## config.mk

```make
export PLATFORM = asap7
export DESIGN_NAME = sprite_xform_buffer
export DESIGN_NICKNAME = d
export VERILOG_FILES = /design/src/rtl/sprite_pkg.sv /design/src/rtl/sprite_xform_buffer_addr_map.sv /design/src/rtl/sprite_xform_buffer.sv
export SDC_FILE = /design/constraint.sdc
export NUM_CORES = 2
export LEC_CHECK = 0
export BUFFER_PORTS_ARGS = -buffer_cell BUFx2_ASAP7_75t_R
export CAP_MARGIN = 20
export CORE_ASPECT_RATIO = 0.8
export CORE_MARGIN = 1
export CORE_UTILIZATION = 45
export CORNER = BC
export CTS_BUF_LIST = BUFx8_ASAP7_75t_R
export DETAILED_ROUTE_END_ITERATION = 10
export GPL_TIMING_DRIVEN = 0
export PLACE_DENSITY_LB_ADDON = 0.1
export RECOVER_POWER = 100
export SLEW_MARGIN = 20
export SYNTH_ARGS = -nofsm -noshare
export SYNTH_HDL_FRONTEND = slang
export SYNTH_SLANG_ARGS = --single-unit
```

## constraint.sdc

```tcl
# times in ps, capacitances in fF
create_clock -name clk -period 280 [get_ports clk]
set_input_delay 0 -clock clk [delete_from_list [all_inputs] [get_ports clk]]
set_output_delay 0 -clock clk [all_outputs]
set_load 3 [all_outputs]
```

## src/rtl/sprite_pkg.sv

```systemverilog
`default_nettype none
// ============================================================================
// Module   : sprite_pkg
// Purpose  : Shared types and constants for the sprite transform buffer.
// Revision : 1.0 - initial release
// ============================================================================
package sprite_pkg;

    typedef struct packed {
        logic       mirror;
        logic [1:0] rot;
    } orient_t;

    typedef enum logic [1:0] {
        IDLE = 2'd0,
        LOAD = 2'd1,
        READ = 2'd2
    } sb_state_t;

    localparam logic [1:0] ROT_0   = 2'd0;
    localparam logic [1:0] ROT_90  = 2'd1;
    localparam logic [1:0] ROT_180 = 2'd2;
    localparam logic [1:0] ROT_270 = 2'd3;

endpackage
`default_nettype wire

```

## src/rtl/sprite_xform_buffer_addr_map.sv

```systemverilog
`default_nettype none
// ============================================================================
// Module   : sprite_addr_map
// Purpose  : Maps a raster-order output index to its source pixel address.
// Revision : 1.0 - initial release
// ============================================================================
module sprite_addr_map
    import sprite_pkg::*;
#(
    parameter int SIDE = 8
) (
    input  logic [2*$clog2(SIDE)-1:0] rd_idx_i,
    input  orient_t                   orient_i,
    output logic [2*$clog2(SIDE)-1:0] src_addr_o
);

    localparam int L  = $clog2(SIDE);
    localparam int IW = 2 * L;
    localparam logic [L-1:0] C_MAX = '1;

    logic [L-1:0] row;
    logic [L-1:0] col;
    logic [L-1:0] src_row;
    logic [L-1:0] src_col;

    // Field-width subtraction from C_MAX keeps every term inside 0..N-1.
    always_comb begin
        row     = rd_idx_i[IW-1:L];
        col     = rd_idx_i[L-1:0];
        src_row = row;
        src_col = col;
        case (orient_i.rot)
            ROT_0: begin
                src_row = row;
                src_col = col;
            end
            ROT_90: begin
                src_row = C_MAX - col;
                src_col = row;
            end
            ROT_180: begin
                src_row = C_MAX - row;
                src_col = C_MAX - col;
            end
            ROT_270: begin
                src_row = col;
                src_col = C_MAX - row;
            end
            default: begin
                src_row = row;
                src_col = col;
            end
        endcase
        if (orient_i.mirror) begin
            src_col = C_MAX - src_col;
        end
        src_addr_o = {src_row, src_col};
    end

endmodule
`default_nettype wire

```

## src/rtl/sprite_xform_buffer.sv

```systemverilog
`default_nettype none
// ============================================================================
// Module   : sprite_xform_buffer
// Purpose  : Stages one square sprite and replays it in one of 8 orientations.
// Revision : 1.0 - initial release
// ============================================================================
module sprite_xform_buffer
    import sprite_pkg::*;
#(
    parameter int SIDE = 8,
    parameter int CW   = 8
) (
    input  logic          clk,
    input  logic          rst,
    input  logic          write,
    input  logic          i_valid,
    input  logic [CW-1:0] i_r,
    input  logic [CW-1:0] i_g,
    input  logic [CW-1:0] i_b,
    input  logic          read,
    input  logic          set_orientation,
    input  logic [2:0]    orientation,
    input  logic          set_key,
    input  logic          key_en,
    input  logic [CW-1:0] key_r,
    input  logic [CW-1:0] key_g,
    input  logic [CW-1:0] key_b,
    output logic          o_valid,
    input  logic          o_ready,
    output logic [CW-1:0] o_r,
    output logic [CW-1:0] o_g,
    output logic [CW-1:0] o_b,
    output logic          o_last,
    output logic          o_transparent,
    output logic          busy
);

    localparam int IW    = 2 * $clog2(SIDE);
    localparam int DEPTH = SIDE * SIDE;
    localparam int PW    = 3 * CW;
    localparam logic [IW-1:0] LAST_IDX = '1;

    sb_state_t       state_q, state_d;
    logic [IW-1:0]   wr_idx_q, wr_idx_d;
    logic [IW-1:0]   rd_idx_q, rd_idx_d;
    orient_t         orient_q, orient_d;
    orient_t         snap_q, snap_d;
    logic            key_en_q, key_en_d;
    logic [PW-1:0]   key_q, key_d;
    logic            valid_q, valid_d;
    logic            last_q, last_d;
    logic [PW-1:0]   pix_q, pix_d;
    logic            mem_we;
    logic [IW-1:0]   src_addr;
    logic [PW-1:0]   mem_q [DEPTH];

    sprite_addr_map #(
        .SIDE (SIDE)
    ) u_addr_map (
        .rd_idx_i   (rd_idx_q),
        .orient_i   (snap_q),
        .src_addr_o (src_addr)
    );

    always_comb begin
        state_d  = state_q;
        wr_idx_d = wr_idx_q;
        rd_idx_d = rd_idx_q;
        snap_d   = snap_q;
        valid_d  = valid_q;
        last_d   = last_q;
        pix_d    = pix_q;
        mem_we   = 1'b0;
        orient_d = set_orientation ? orient_t'(orientation) : orient_q;
        key_en_d = set_key ? key_en : key_en_q;
        key_d    = set_key ? {key_r, key_g, key_b} : key_q;
        case (state_q)
            IDLE: begin
                if (write) begin
                    state_d  = LOAD;
                    wr_idx_d = '0;
                end else if (read) begin
                    state_d  = READ;
                    rd_idx_d = '0;
                    snap_d   = orient_q;
                end
            end
            LOAD: begin
                if (i_valid) begin
                    mem_we   = 1'b1;
                    wr_idx_d = wr_idx_q + 1'b1;
                    if (wr_idx_q == LAST_IDX) begin
                        state_d = IDLE;
                    end
                end
            end
            READ: begin
                // Refill the output register whenever it is empty or being drained.
                if (valid_q && o_ready && last_q) begin
                    state_d = IDLE;
                    valid_d = 1'b0;
                    last_d  = 1'b0;
                end else if (!valid_q || o_ready) begin
                    valid_d  = 1'b1;
                    pix_d    = mem_q[src_addr];
                    last_d   = (rd_idx_q == LAST_IDX);
                    rd_idx_d = rd_idx_q + 1'b1;
                end
            end
            default: begin
                state_d = IDLE;
            end
        endcase
    end

    always_ff @(posedge clk) begin
        if (rst) begin
            state_q  <= IDLE;
            wr_idx_q <= '0;
            rd_idx_q <= '0;
            orient_q <= '0;
            snap_q   <= '0;
            key_en_q <= 1'b0;
            key_q    <= '0;
            valid_q  <= 1'b0;
            last_q   <= 1'b0;
            pix_q    <= '0;
        end else begin
            state_q  <= state_d;
            wr_idx_q <= wr_idx_d;
            rd_idx_q <= rd_idx_d;
            orient_q <= orient_d;
            snap_q   <= snap_d;
            key_en_q <= key_en_d;
            key_q    <= key_d;
            valid_q  <= valid_d;
            last_q   <= last_d;
            pix_q    <= pix_d;
        end
    end

    // Pixel storage deliberately survives reset.
    always_ff @(posedge clk) begin
        if (mem_we) begin
            mem_q[wr_idx_q] <= {i_r, i_g, i_b};
        end
    end

    assign o_valid       = valid_q;
    assign o_last        = last_q;
    assign o_r           = pix_q[PW-1:2*CW];
    assign o_g           = pix_q[2*CW-1:CW];
    assign o_b           = pix_q[CW-1:0];
    assign o_transparent = valid_q & key_en_q & (pix_q == key_q);
    assign busy          = (state_q != IDLE);

endmodule
`default_nettype wire

```

==> out/qor.txt <==
status: finished, violations left
violated checks: negative setup slack
DRT Pass-1 Iters: 6
share of layout cells above drive strength 1: 28.6%
#FFs+latches synth: 1607
most frequent cells in the layout: 1961 x AO21x1, 1603 x DFFHQNx1, 1542 x NOR2x1
first-pass GRT wire length: 51000 µm
Yosys cell types: 32
Worst Max-Slew Pin Slew: 104 ps
Layout Cells excl Fill: 9365
Simple-Gate Fraction of Synth Area: 25.7%
Die Footprint: 2520 µm²
post-synthesis xor/xnor area fraction: 0.400%
Max Clk Rate: 2860 MHz
# rows: 159
Worst-Skew Late Latency: 101 ps
CTS root buffer: BUFx8
TritonCTS clock tree: done
Worst Setup SP: snap_q[0]$_SDFFE_PP0P_
Final Hold Slack: 3.55 ps
Post-Syn Area: 1050 µm²
Syn Nets: 8082
Final Cycle Share: 125%
largest family of logic cells by synthesized area: simple AND/OR/NAND/NOR gates
Detailed Place HPWL: 27500 µm
Initial Util: 45.2%
top cell type's share of synthesized area: 44.8%
maximum root-to-sink buffer count: 4
Critical R2R Launch: snap_q[0]$_SDFFE_PP0P_
Data arrival, critical path: 435 ps
sequential-to-total area share from yosys stat: 44.8%
initial DRC count: 2254
Antenna Cells: 0
Worst Path Required: 365 ps
HP Start: i_r[0]
Hold Violations, Final: 0
min cycle time layout: 350 ps
worst hold path type: primary input to flop
WS Path Type: flop to flop
most common cell after layout, fill and taps aside: AO21x1
WL final: 38900 µm
Max-cap violations: 0
final instance area: 1160 µm²
area leader, netlist: DFFHQNx1
gpl congestion: 0.683
PD cells: 19000 nW/µm²
Vert. Die Dim: 45.1 µm
# setup viols final: 813
Post-Place Cells: 8563
Syn Inst Count: 8022
TritonCTS Buffers: 190
via count: 83981
largest net degree at the start of global routing: 14
Critical Path Start Type: flop
slew margin rel.: 67.4%
io pins: 88
adder-cell share of the synthesized area: 0%
Critical Path Sink Type: flop
Leak: 782 nW
Compound-Gate Fraction of Synth Area: 23.0%
YS warnings: 1
Total Routing Usage GR: 17.5%
instance area at placement: 1070 µm²
Max FO, Critical Path: 10
number of remaining DRC errors: 0
top post-synthesis cells by area: DFFHQNx1 45%, AO21x1 16%, NOR2x1 13%
H-tree levels: 4
clk sinks: 1607
wire per inst: 4.15 µm
vias in the first global route: 68217
worst vdd ir: 8590 µV
GRT overflow: 0
unrepaired setup endpoints after global routing: true
Layout Skew: 8.76 ps
die width: 55.9 µm
routed vias/inst: 8.97
Final WS setup: -69.9 ps
Area growth syn-to-layout: 11.1%
synthesized area per cell: 0.130 µm²
nets@finish: 8820
PortBufs: 62
total core area: 2310 µm²
Max Slew Vio Count: 0
Reg clk slew, reported paths: 13 ps
post-route ant nets: 0
Fin Setup TNS: -14222 ps
## path summary, 6_finish.rpt
check / slack [ps] / cells after the start / end
hold reg to reg: 48 / 2 / pix_q[5]$_SDFFE_PP0P_
hold / removal: 4 / 6 / mem_q[5][16]$_DFFE_PP_
setup reg to reg: -70 / 10 / pix_q[14]$_SDFFE_PP0P_
setup / recovery: -70 / 10 / pix_q[14]$_SDFFE_PP0P_
## cells in the mapped netlist (all sizes together)
cell,count
AO221,8
AO21,1970
OA21,18
OAI21,9
OAI22,3
AOI211,23
AO22,6
DFFHQN,1607
AND4,34
AO33,181
AND3,21
AND5,3
OR5,4
XNOR2,12
AOI21,17
NAND2,809
OR2,14
OR3,132
XOR2,14
OA222,93
INV,83
BUF,792
NOR2,1543
OR4,31
AND2,470
OA211,125
## registers in the layout, indices dropped and copies added (netlist names)
register  cells
key_en_q      1
wr_idx_q      6
o_valid       1
key_q        24
state_q       2
o_last        1
snap_q        3
pix_q        24
rd_idx_q      6
orient_q      3
mem_q      1536
## final cells by class
class | count | area, µm²
sequential | 1607 | 469
multi-input combinational | 5540 | 515
timing repair buffer | 548 | 43.3
fill | 12104 | 1150
inverter | 83 | 3.67
clock buffer | 234 | 40.9
tap | 479 | 14.0
clock inverter | 84 | 4.10
buffer | 790 | 71.3
## critical path, cell delays in order (launching register included)
cell and delay, ps:
DFFHQNx2 51, AND2x2 19, AO21x2 20, XNOR2x2 32
BUFx3 29, BUFx3 29, AO21x1 24, OA222x2 23
OA211x2 32, OR4x1 36, AOI211x1 13
## layer usage
metal | GRT usage [%] | wire length [µm] | up-vias
M7 | 0.362 | 100 | -
M6 | 0.364 | 157 | 22
M5 | 4.05 | 1440 | 111
M4 | 10.6 | 6840 | 1029
M3 | 31.2 | 16400 | 7460
M2 | 40.7 | 14000 | 46817
M1 | - | - | 28542
## stage by stage
step                power (W)  worst slack [ps]  utilization [%]
detailed placement     0.0144             -99.3             46.2
CTS                    0.0217             -57.3             50.0
floorplan              0.0128             -6.61                -
global route           0.0223             -66.0             50.2
finish                 0.0220             -69.9             50.2
global placement       0.0144              -101             46.2
## cells by family (layout without fill, tap and decap cells)
logic type | Yosys count | count (layout)
and+or+nand+nor | 3061 | 3061
AOI/OAI and AO/OA | 2453 | 2453
DFF | 1607 | 1607
buffers and inverters | 875 | 1739
xor gates and xnor gates | 26 | 26
## where the power goes
group | total, W | switching, W | internal, W
clock network | 0.00711 | 0.00328 | 0.00383
logic | 0.00596 | 0.00357 | 0.00239
registers | 0.00896 | 0.000105 | 0.00886
## what timing repair did
item / in CTS / in global routing
endpoints found under the hold margin: 1587 / 0
resized for setup: 293 / 79
setup buffers: 45 / 16
hold buffers: 416 / 0
cloned: 5 / 4
endpoints found under the setup margin: 1515 / 771
pin swaps: 49 / 23
Power figures use the tool's default switching activity.
